[src/rtl/alu_op_sequencer_pkg.sv]
// rtl/alu_op_sequencer_pkg.sv - shared opcode/state types and default widths for the ALU op sequencer
package alu_op_sequencer_pkg;

    localparam int DEF_WIDTH   = 32;
    localparam int DEF_SHAMT_W = 5;

    typedef enum logic [2:0] {
        OP_AND  = 3'd0,
        OP_OR   = 3'd1,
        OP_XOR  = 3'd2,
        OP_ADD  = 3'd3,
        OP_SUB  = 3'd4,
        OP_SLL  = 3'd5,
        OP_SRL  = 3'd6,
        OP_RSVD = 3'd7
    } alu_op_t;

    typedef enum logic [1:0] {
        ST_IDLE  = 2'd0,
        ST_EXEC  = 2'd1,
        ST_SHIFT = 2'd2,
        ST_RESP  = 2'd3
    } seq_state_t;

endpackage

[src/rtl/alu_op_sequencer_alu_logic_unit.sv]
// rtl/alu_op_sequencer_alu_logic_unit.sv - single-cycle combinational logic/add/sub unit
module alu_logic_unit
    import alu_op_sequencer_pkg::*;
#(
    parameter int WIDTH = DEF_WIDTH
) (
    input  logic [WIDTH-1:0] a_i,
    input  logic [WIDTH-1:0] b_i,
    input  alu_op_t          op_i,
    output logic [WIDTH-1:0] result_o,
    output logic             carry_o
);

    logic [WIDTH:0] sum;

    // SUB is a + ~b + 1, so the top bit doubles as the no-borrow flag.
    always_comb begin
        sum      = '0;
        result_o = '0;
        carry_o  = 1'b0;
        unique case (op_i)
            OP_AND: result_o = a_i & b_i;
            OP_OR:  result_o = a_i | b_i;
            OP_XOR: result_o = a_i ^ b_i;
            OP_ADD: begin
                sum      = {1'b0, a_i} + {1'b0, b_i};
                result_o = sum[WIDTH-1:0];
                carry_o  = sum[WIDTH];
            end
            OP_SUB: begin
                sum      = {1'b0, a_i} + {1'b0, ~b_i} + (WIDTH+1)'(1);
                result_o = sum[WIDTH-1:0];
                carry_o  = sum[WIDTH];
            end
            default: begin
                result_o = '0;
                carry_o  = 1'b0;
            end
        endcase
    end

endmodule

[src/rtl/alu_op_sequencer.sv]
// rtl/alu_op_sequencer.sv - one-at-a-time ALU request sequencer with bit-serial shifter
module alu_op_sequencer
    import alu_op_sequencer_pkg::*;
#(
    parameter int WIDTH   = DEF_WIDTH,
    parameter int SHAMT_W = DEF_SHAMT_W
) (
    input  logic             clk,
    input  logic             rst_n,
    input  logic             req_valid,
    output logic             req_ready,
    input  logic [2:0]       req_op,
    input  logic [WIDTH-1:0] req_a,
    input  logic [WIDTH-1:0] req_b,
    output logic             rsp_valid,
    input  logic             rsp_ready,
    output logic [WIDTH-1:0] rsp_result,
    output logic             rsp_zero,
    output logic             rsp_carry,
    output logic             rsp_err
);

    seq_state_t         state_q, state_d;
    alu_op_t            op_q, op_d;
    logic [WIDTH-1:0]   a_q, a_d;
    logic [WIDTH-1:0]   b_q, b_d;
    logic [WIDTH-1:0]   shreg_q, shreg_d;
    logic [SHAMT_W-1:0] cnt_q, cnt_d;
    logic [WIDTH-1:0]   result_q, result_d;
    logic               zero_q, zero_d;
    logic               carry_q, carry_d;
    logic               err_q, err_d;

    logic [WIDTH-1:0]   alu_result;
    logic               alu_carry;
    logic [WIDTH-1:0]   shift_next;
    logic [SHAMT_W-1:0] shamt;

    alu_logic_unit #(
        .WIDTH(WIDTH)
    ) u_alu (
        .a_i      (a_q),
        .b_i      (b_q),
        .op_i     (op_q),
        .result_o (alu_result),
        .carry_o  (alu_carry)
    );

    assign shamt      = b_q[SHAMT_W-1:0];
    assign shift_next = (op_q == OP_SLL) ? {shreg_q[WIDTH-2:0], 1'b0}
                                         : {1'b0, shreg_q[WIDTH-1:1]};

    always_comb begin
        state_d  = state_q;
        op_d     = op_q;
        a_d      = a_q;
        b_d      = b_q;
        shreg_d  = shreg_q;
        cnt_d    = cnt_q;
        result_d = result_q;
        zero_d   = zero_q;
        carry_d  = carry_q;
        err_d    = err_q;
        unique case (state_q)
            ST_IDLE: begin
                if (req_valid) begin
                    op_d    = alu_op_t'(req_op);
                    a_d     = req_a;
                    b_d     = req_b;
                    state_d = ST_EXEC;
                end
            end
            ST_EXEC: begin
                unique case (op_q)
                    OP_SLL, OP_SRL: begin
                        shreg_d = a_q;
                        cnt_d   = shamt;
                        if (shamt == '0) begin
                            result_d = a_q;
                            zero_d   = (a_q == '0);
                            carry_d  = 1'b0;
                            err_d    = 1'b0;
                            state_d  = ST_RESP;
                        end else begin
                            state_d  = ST_SHIFT;
                        end
                    end
                    OP_RSVD: begin
                        result_d = '0;
                        zero_d   = 1'b1;
                        carry_d  = 1'b0;
                        err_d    = 1'b1;
                        state_d  = ST_RESP;
                    end
                    default: begin
                        result_d = alu_result;
                        zero_d   = (alu_result == '0);
                        carry_d  = alu_carry;
                        err_d    = 1'b0;
                        state_d  = ST_RESP;
                    end
                endcase
            end
            ST_SHIFT: begin
                shreg_d = shift_next;
                cnt_d   = cnt_q - SHAMT_W'(1);
                // Last shift step: publish the shifted value directly so RESP follows immediately.
                if (cnt_q == SHAMT_W'(1)) begin
                    result_d = shift_next;
                    zero_d   = (shift_next == '0);
                    carry_d  = 1'b0;
                    err_d    = 1'b0;
                    state_d  = ST_RESP;
                end
            end
            ST_RESP: begin
                if (rsp_ready) begin
                    state_d = ST_IDLE;
                end
            end
            default: state_d = ST_IDLE;
        endcase
    end

    always_ff @(posedge clk) begin
        if (!rst_n) begin
            state_q  <= ST_IDLE;
            op_q     <= OP_AND;
            a_q      <= '0;
            b_q      <= '0;
            shreg_q  <= '0;
            cnt_q    <= '0;
            result_q <= '0;
            zero_q   <= 1'b0;
            carry_q  <= 1'b0;
            err_q    <= 1'b0;
        end else begin
            state_q  <= state_d;
            op_q     <= op_d;
            a_q      <= a_d;
            b_q      <= b_d;
            shreg_q  <= shreg_d;
            cnt_q    <= cnt_d;
            result_q <= result_d;
            zero_q   <= zero_d;
            carry_q  <= carry_d;
            err_q    <= err_d;
        end
    end

    assign req_ready  = (state_q == ST_IDLE);
    assign rsp_valid  = (state_q == ST_RESP);
    assign rsp_result = result_q;
    assign rsp_zero   = zero_q;
    assign rsp_carry  = carry_q;
    assign rsp_err    = err_q;

endmodule

[config.mk]
export PLATFORM = asap7
export DESIGN_NAME = alu_op_sequencer
export DESIGN_NICKNAME = d
export VERILOG_FILES = /design/src/rtl/alu_op_sequencer_pkg.sv /design/src/rtl/alu_op_sequencer_alu_logic_unit.sv /design/src/rtl/alu_op_sequencer.sv
export SDC_FILE = /design/constraint.sdc
export NUM_CORES = 1
export LEC_CHECK = 0
export BUFFER_PORTS_ARGS = -buffer_cell BUFx2_ASAP7_75t_R
export CORE_MARGIN = 2
export CORE_UTILIZATION = 45
export CORNER = TC
export DETAILED_ROUTE_END_ITERATION = 8
export PLACE_DENSITY = 0.71
export SLEW_MARGIN = 20
export SYNTH_ARGS = -nofsm -noshare
export SYNTH_HDL_FRONTEND = slang
export SYNTH_SLANG_ARGS = --single-unit
[constraint.sdc]
# times in ps, capacitances in fF
create_clock -name clk -period 820 [get_ports clk]
set_input_delay 41 -clock clk [delete_from_list [all_inputs] [get_ports clk]]
set_output_delay 41 -clock clk [all_outputs]
set_load 1 [all_outputs]
== After elaboration in Yosys (flattened, before gate mapping) ==
Cells that the tools add are included.
Word-level totals
  register bits after elaboration: 141
  bits of input ports: 71
  output and inout port bits: 37
  logic and storage cells: 73
Cells by class
  $add $sub $neg: 4
  equal/unequal tests: 16
  mux-type cells: 27
  bitwise operators: 4
  reduce and logical (&&, ||, !) cells: 12
Operators by type and width (count)
  $pmux 32 s2: 3
  $pmux 32 s5: 1
  $mux 32: 4
  $logic_not 32->1: 3
  $add 32x32->33: 2
  $add 33x1->33 const B: 1
  $and 32x32->32: 1
  $not 32->32: 1
  $or 32x32->32: 1
  $xor 32x32->32: 1
  $pmux 1 s2: 7
  $eq 3x3->1 const B: 4
  $pmux 5 s2: 1
  $mux 2: 4
  $pmux 2 s4: 1
  $eq 3x2->1 const B: 2
  $ne 2x2->1 const B: 3
  $reduce_and 3->1: 2
  $eq 5x1->1 const B: 1
  $logic_not 5->1: 1
  $mux 1: 5
  $mux 5: 1
  $sub 5x1->5 const B: 1
  $eq 2x2->1 const B: 2
  other kinds (9): 10

== Longest topological paths before layout ==
Gate-level depths: netlist (run 1).
  depth in word-level cells: 7
  mapped depth: 15
  depth with buffers taken out: 14

== Hierarchy ==
From an unflattened synthesis (run 1), not the netlist that was laid out.
Unflattened totals
  cells, all modules: 1600
  area total of the unflattened synthesis: 190.240 µm²
By module, submodules not included
  alu_op_sequencer: instances 1, cells an instance 779, area an instance 103.212 µm², seq. area each 41.116 µm²
  alu_logic_unit: instances 1, cells an instance 821, area an instance 87.028 µm², seq. area each 0.000 µm²

== Least setup slack after synthesis (run 1) ==
No wires, ideal clock.
  path type: flip-flop to flip-flop
  start point: reg a_q[0]
  end point: reg zero_q, in the netlist rsp_zero
  library setup time: 17.4 ps
  data arrival time: 486.2 ps
  slack: 316.4 ps
  cell stages (with the launch flop): 14
  buffers on the path: 1
  path through: DFFHQNx1 -> BUFx2 -> AND2x2 -> FAx1 -> MAJx2 -> OA211x2 -> OA211x2 -> OR4x1 -> AND4x1 -> AOI211x1 -> OA211x2 -> AND5x1 -> AND5x1 -> OA21x2
On the way
  cells in the longest elaborated chain, start to end: 6
  elaborated cells on any way between the ends: 12
  classes of those cells: 3 x add/sub; 4 x mux; 3 x bitwise; 2 x reduce/logical
Ends and longest elaborated chain
  start, declared: line alu_op_sequencer.sv:25  | logic [WIDTH-1:0] a_q, a_d;
  start signal, assigned: line alu_op_sequencer.sv:129  | a_q <= '0;
  start signal, assigned: line alu_op_sequencer.sv:140  | a_q <= a_d;
  $add 32x32->33: line alu_op_sequencer_alu_logic_unit.sv:31  | sum = {1'b0, a_i} + {1'b0, ~b_i} + (WIDTH+1)'(1);
  $add 33x1->33: line alu_op_sequencer_alu_logic_unit.sv:31
  $pmux 32 s5: line alu_op_sequencer_alu_logic_unit.sv:21  | unique case (op_i)
  $logic_not 32->1: line alu_op_sequencer.sv:97  | zero_d = (alu_result == '0);
  $pmux 1 s2 *: line alu_op_sequencer.sv:74  | unique case (op_q)
  $pmux 1 s2 *: line alu_op_sequencer.sv:64  | unique case (state_q)
  end signal, assigned: line alu_op_sequencer.sv:145  | zero_q <= zero_d;
  end, declared: line alu_op_sequencer.sv:30  | logic zero_q, zero_d;
Mark *: on every way between the ends. The rest lies on a longest branch, timed or not. The select of a mux whose other input is x is not followed.
A chain may end at the register's enable or synchronous reset.

== Final worst setup path (run 1) ==
  start point: reg op_q[1]
  end point: reg zero_q, in the netlist rsp_zero
On the way
  cells in the longest elaborated chain, start to end: 5
  elaborated cells on any way between the ends: 18
  classes of those cells: 8 x eq/ne; 5 x mux; 5 x reduce/logical
Ends and longest elaborated chain
  start, declared: line alu_op_sequencer.sv:24  | alu_op_t op_q, op_d;
  start signal, assigned: line alu_op_sequencer.sv:139  | op_q <= op_d;
  $eq 3x3->1, or another cell as far along: line alu_op_sequencer_alu_logic_unit.sv:21
  $pmux 32 s5 / $mux 32 (equally long branches): line alu_op_sequencer_alu_logic_unit.sv:21, alu_op_sequencer.sv:50
  $logic_not 32->1 (on tied branches): line alu_op_sequencer.sv:97, alu_op_sequencer.sv:110
  $pmux 1 s2 / $mux 1 (equally long branches): line alu_op_sequencer.sv:74, alu_op_sequencer.sv:108
  $pmux 1 s2: line alu_op_sequencer.sv:64
Several ways; a longest one is shown, not always the timed one. The select of a mux whose other input is x is not followed.

==> results_dict.tcl, run 1 <==
set metrics [dict create \
    outcome "finished clean" \
    start_kind "register" \
    yosys-top-cells-area "DFFHQNx1 (20%), OA211x2 (10%), AO21x1 (6.8%)" \
    power.switching_mw 0.3774 \
    p_sw_frac 0.3941 \
    hold_path_class "input port to register" \
    setup_tns_ps 0 \
    use_m3 0.2150 \
    initial_utilization 0.4587 \
    clk_latency_ps 97 \
    grt_max_degree 82 \
    route.m3.wl_um 2836 \
    netlist_area_um2 200.8 \
    critical_path_class "register to register" \
    die-area_um2 631.3 \
    grt_pass1_vias 15324 \
    p_int_mw 0.5799 \
    grt_util_m4 0.03030 \
    ys_seq_area_frac 0.2047 \
    finalInstanceArea_um2 219.3 \
    num-nets-final 1927 \
    synthesis.nets 1797 \
    tightest_slew_ps 258.8 \
    hpwl_um 4457 \
    path_clk_slew_ps 18 \
    area_growth_pct 9.205 \
    row_count 77 \
    hp-start "req_a[1]" \
    cts_max_level 4 \
    syn_inst 1725 \
    cts_setup_buffers 0 \
    worstPathMaxFanout 19 \
    gp_congestion 0.6751 \
    ys_seq_elements 141 \
    hold_path_depth 4 \
    place_area_um2 203.0 \
    synthTopCellsByCount "OA211x2 (176), AO21x1 (157), DFFHQNx1 (141), NAND2x1 (135), BUFx2 (130)" \
    fmax_mhz 1614 \
    root_buffer "BUFx4" \
    r2r_end "rsp_zero$_SDFFE_PN0P_" \
    arrival_ps 702 \
    clkSinkCount 141 \
    dr.pass1.iters 6 \
    fp.dieW_um 25.13 \
    r2r_start "op_q[1]$_SDFFE_PN0P_" \
    overflow 0 \
    relSlewSlack 0.1911 \
    ys_types 43 \
    setup_violations 0 \
    ir_worst_vdd_mv 1.812 \
    wl_m4_um 722 \
    p_per_area_nw_per_um2 4365 \
    cts_tree "built" \
    routed_wl_um 5854 \
    rrSetupSlack_ps 200 \
    period_minus_slack_ps 619.5 \
    drc_errors 0 \
    post_route_cells_drive_above_1_share 0.4941 \
    vias 17808 \
    synth_area_per_cell_um2 0.1164 \
    synth_top_area_frac 0.2047 \
    period_share 0.7555 \
    ys.flop_type "DFFHQNx1" \
    detail_route.wl_per_cell_um 2.895 \
    gr-usage-m2 0.2395 \
    async_reset_ff_frac 0 \
    register_area_um2 41.12 \
    die_height_um 25.13 \
    grt_pass1_wl_um 8656 \
    portBuffers 107 \
    hold_viol_final 0 \
    yosys_warnings 1 \
    pwr-share-seq 0.288 \
    top_usage_layer "M2" \
    multi_input_area_um2 143.0 \
    fin_worst_skew_ps 12.07 \
    end_kind "register" \
    ant_nets 0 \
    design.core.area_um2 437.8 \
    cap_violations 0 \
    reg2regPathDepth 11 \
    grt_util_all_layers 0.1063 \
    ios 108 \
    synth.most_common_cell "OA211x2" \
    rsz0062_at_grt "no" \
    slew_violations 0 \
    startpoint "op_q[1]$_SDFFE_PN0P_" \
    nFillCells 2307 \
    cts_buffers 17 \
    drt_iter0_drc 623 \
    synth_top_area_cell "DFFHQNx1" \
    insertedDiodeCount 0 \
    critPathRequiredTime_ps 903 \
    viasPerCell 8.807 \
    power_frac_comb 0.490 \
    p_leak_nw 205.0 \
    holdPathEnd "a_q[1]$_SDFFE_PN0P_" \
    wl_m2_um 2056 \
    power.share.clock 0.222 \
    cts_max_path_buffers 2 \
]
[layer usage]
layer | vias up | share of wire
M3 | 1466 | 0.48
M5 | 6 | 0.036
M2 | 9662 | 0.35
M7 | - | 0.0043
M1 | 6502 | -
M6 | 6 | 0
M4 | 166 | 0.12
[kinds of logic after synthesis]
| group | Yosys count | share of synthesized area |
|---|---|---|
| adder cells (fa/ha/maj) | 39 | 0.02584 |
| AO/OA/AOI/OAI | 653 | 0.3787 |
| buffers and inverters | 272 | 0.08312 |
| flip-flops | 141 | 0.2047 |
| XOR/XNOR | 80 | 0.06396 |
| AND/OR/NAND/NOR | 540 | 0.2437 |
[cells in the final DEF, fill, tap and decap left out, types with 5 or more instances in the layout]
cell type	count
AND2x2	127
AND3x1	49
AND4x1	36
AND5x1	13
AO211x2	6
AO21x1	157
AO221x1	30
AO22x1	21
AO32x1	17
AOI211x1	12
AOI21x1	22
AOI221x1	13
AOI22x1	5
BUFx10	17
BUFx2	242
BUFx3	11
DFFHQNx1	141
INVx1	126
MAJx2	38
NAND2x1	135
NOR2x1	76
NOR3x1	7
OA211x2	176
OA21x2	123
OA222x2	9
OA22x2	9
OA31x2	6
OAI21x1	29
OAI22x1	10
OR2x2	53
OR3x1	27
OR4x1	14
XNOR2x2	54
XOR2x2	25
[power by group through the flow]
stage	combinational (mW)	clock [mW]	sequential [mW]
after floorplan	0.418	0	0.254
after global placement	0.447	0	0.282
after detailed placement	0.449	0	0.282
after CTS	0.461	0.214	0.275
after global routing	0.484	0.221	0.277
final	0.469	0.213	0.276
[through the flow]
stage / power (mW) / utilization / hold slack (ps) / setup WS (ps) / std cells
floorplan: 0.6720 / - / 60.40 / 316.4 / 1725
global placement: 0.7289 / 0.4635 / 72.43 / 224.6 / 1852
detailed placement: 0.7311 / 0.4635 / 73.10 / 210.7 / 1852
CTS: 0.9505 / 0.4995 / 6.053 / 210.4 / 2020
global route: 0.9820 / 0.5009 / 3.741 / 188.2 / 2022
finish: 0.9574 / 0.5009 / 8.515 / 200.5 / 2022
[worst max-delay path, stage by stage (launching register included)]
cell and delay, ps:
DFFHQNx1 119, INVx1 127, XNOR2x2 59, OA211x2 35
AO221x1 34, OR3x1 32, NOR2x1 13, AND4x1 32
AND5x1 43, AND5x1 40, AND5x1 41, OA21x2 23
[timing repair]
action                                  CTS  global route
hold buffers                            136             0
endpoints found under the setup margin    0             0
hold endpoints to repair                 69             0
resized for setup                         0             0
[registers in the layout, indices dropped and copies added (netlist names)]
register / cells
a_q: 32
b_q: 32
rsp_result: 32
shreg_q: 32
cnt_q: 5
op_q: 3
state_q: 2
rsp_carry: 1
rsp_err: 1
rsp_zero: 1
[worst max-delay path by stage]
| stage | end | slack, ps | cells past startpoint |
|---|---|---|---|
| final | rsp_zero$_SDFFE_PN0P_ | 200 | 11 |
| after global routing | rsp_zero$_SDFFE_PN0P_ | 188 | 11 |
| after CTS | rsp_zero$_SDFFE_PN0P_ | 210 | 11 |
| after global placement | rsp_zero$_SDFFE_PN0P_ | 225 | 11 |
| after detailed placement | rsp_zero$_SDFFE_PN0P_ | 211 | 11 |
| after floorplan | rsp_zero$_SDFFE_PN0P_ | 316 | 13 |
[cell type report]
cell class                 count  share of cell area
clock inverter                11            0.007179
sequential                   141              0.1875
multi-input combinational   1312              0.6521
clock buffer                  21             0.01934
timing repair buffer         255             0.08775
tap                          154             0.02047
inverter                     128             0.02566
(Power assumes the default switching activity.)
==> run 2: changes to the inputs <==
- PLACE_DENSITY: 0.71 -> 0.74
- clock period: 820 -> 530 ps (I/O delays scaled with it)
==> results_dict.tcl, run 2 (synthesis gave the netlist of run 1 again) <==
set metrics [dict create \
    outcome "finished clean" \
    end_kind "register" \
    register_area_um2 41.12 \
    initial_utilization 0.4587 \
    setup_tns_ps 0 \
    cap_violations 0 \
    row_count 77 \
    viasPerCell 8.441 \
    design.core.area_um2 437.8 \
    cts_max_path_buffers 2 \
    start_kind "register" \
    drt_iter0_drc 514 \
    wl_m2_um 2029 \
    cp.depth 11 \
    startpoint "a_q[1]$_SDFFE_PN0P_" \
    tightest_slew_ps 233.9 \
    critPathRequiredTime_ps 607 \
    fmax_mhz 1914 \
    fin_worst_skew_ps 8.454 \
    clk_latency_ps 93 \
    rsz0062_at_grt "no" \
    cts_tree "built" \
    routed_wl_um 5921 \
    relSlewSlack 0.2692 \
    wl_m4_um 747 \
    drc_errors 0 \
    grt_pass1_vias 15892 \
    cts_buffers 17 \
    die_height_um 25.13 \
    worstPathMaxFanout 8 \
    slew_violations 0 \
    cts_max_level 4 \
    crit_chain "FAx1 -> MAJx2 -> OA211x2 -> OA211x2 -> OR4x1 -> AND4x1 -> AOI211x1 -> OA211x2 -> AND5x1 -> AND5x1 -> OA21x2" \
    path_clk_slew_ps 19 \
    mostFrequentLayoutCells "BUFx2 (310), OA211x2 (176), AO21x1 (157)" \
    overflow 0 \
    arrival_ps 599 \
    cp_slowest_cell "DFFHQNx1" \
    num-nets-final 2051 \
    grt_pass1_wl_um 8829 \
    clkSinkCount 141 \
    portBuffers 107 \
    post_route_cells_drive_above_1_share 0.5256 \
    period_minus_slack_ps 522.5 \
    ir_worst_vdd_mv 3.068 \
    multi_input_area_um2 143.0 \
    worst-path-buf-inv 0 \
    setup_violations 0 \
    nFillCells 2272 \
    die-area_um2 631.3 \
    r2r_start "a_q[1]$_SDFFE_PN0P_" \
    p_leak_nw 219.1 \
    fp.dieW_um 25.13 \
    vias 18114 \
    rrSetupSlack_ps 7 \
    cts_setup_buffers 0 \
    critical_path_class "register to register" \
    critical-path-top-delay-family "simple AND/OR/NAND/NOR gates" \
    reg2regPathDepth 11 \
    ios 108 \
    root_buffer "BUFx4" \
    final_common_cell "BUFx2" \
    r2r_end "rsp_zero$_SDFFE_PN0P_" \
    place_area_um2 208.1 \
    cpPeakStageDelay_ps 86 \
    grt_util_all_layers 0.1081 \
    critPathCapture "rsp_zero$_SDFFE_PN0P_" \
    gp_congestion 0.6421 \
    area_growth_pct 14.08 \
    dr.pass1.iters 5 \
    finalInstanceArea_um2 229.1 \
    cpMostUsedCell "OA211x2" \
    hold_viol_final 0 \
    ant_nets 0 \
    insertedDiodeCount 0 \
    detail_route.wl_per_cell_um 2.759 \
    hold_path_class "input port to register" \
    grt_max_degree 82 \
    hpwl_um 4533 \
    route.m3.wl_um 2947 \
    p_per_area_nw_per_um2 6615 \
    period_share 0.9859 \
]
## run 2: cell count changes in the layout (fill, tap and decap cells not counted)
cell          before  now
BUFx16f            2    0
INVx6              2    3
BUFx6f             0    2
BUFx2            242  310
INVx8              1    0
CKINVDCx6p67       1    2
BUFx3             11   67
INVx3              3    1
BUFx4f             2    3
## run 2: repair_timing
action                    4_1_cts  5_1_grt
hold buffers                  190       14
hold endpoints to repair       69       14
resized for setup               0        0
## run 2: where the power goes
part | switching, mW | internal (mW)
Clock | 0.150 | 0.182
Sequential | 0.0481 | 0.364
Combinational | 0.394 | 0.378
## run 2: per-stage QoR
stage                     setup WS (ps)    util  total power [mW]  std cells  hold slack [ps]
after floorplan                   26.42       -             1.040       1725            45.90
after global placement            31.18  0.4754             1.142       1910            62.20
after detailed placement          21.21  0.4754             1.148       1910            62.35
after CTS                         13.57  0.5210             1.502       2132         0.006495
after global routing              1.347  0.5233             1.554       2146            2.168
final                             7.495  0.5233             1.516       2146            4.656
## run 2: layout make-up
cell class	count	area share
Inverter	128	0.02456
Timing Repair Buffer	379	0.1255
Tap cell	154	0.01960
Clock inverter	10	0.007636
Multi-Input combinational cell	1312	0.6242
Clock buffer	22	0.01903
Sequential cell	141	0.1794
## run 2: routing by layer
| layer | vias to the layer above | global-route usage | share of wire |
|---|---|---|---|
| M7 | - | 0 | 0 |
| M6 | 0 | 0 | 0.00051 |
| M2 | 9762 | 0.2367 | 0.34 |
| M1 | 6749 | - | - |
| M5 | 2 | 0.02602 | 0.033 |
| M4 | 164 | 0.03566 | 0.13 |
| M3 | 1437 | 0.2248 | 0.50 |
## run 2: how the worst min path moves through the flow
stage | from | endpoint | slack (ps) | cells after the start
final | rst_n | cnt_q[2]$_SDFFE_PN0P_ | 5 | 2
after global routing | rst_n | cnt_q[2]$_SDFFE_PN0P_ | 2 | 2
after CTS | req_b[12] | b_q[12]$_SDFFE_PN0P_ | 0.006 | 4
after detailed placement | req_b[2] | b_q[2]$_SDFFE_PN0P_ | 62 | 2
after global placement | req_b[4] | b_q[4]$_SDFFE_PN0P_ | 62 | 2
after floorplan | req_a[31] | a_q[31]$_SDFFE_PN0P_ | 46 | 1
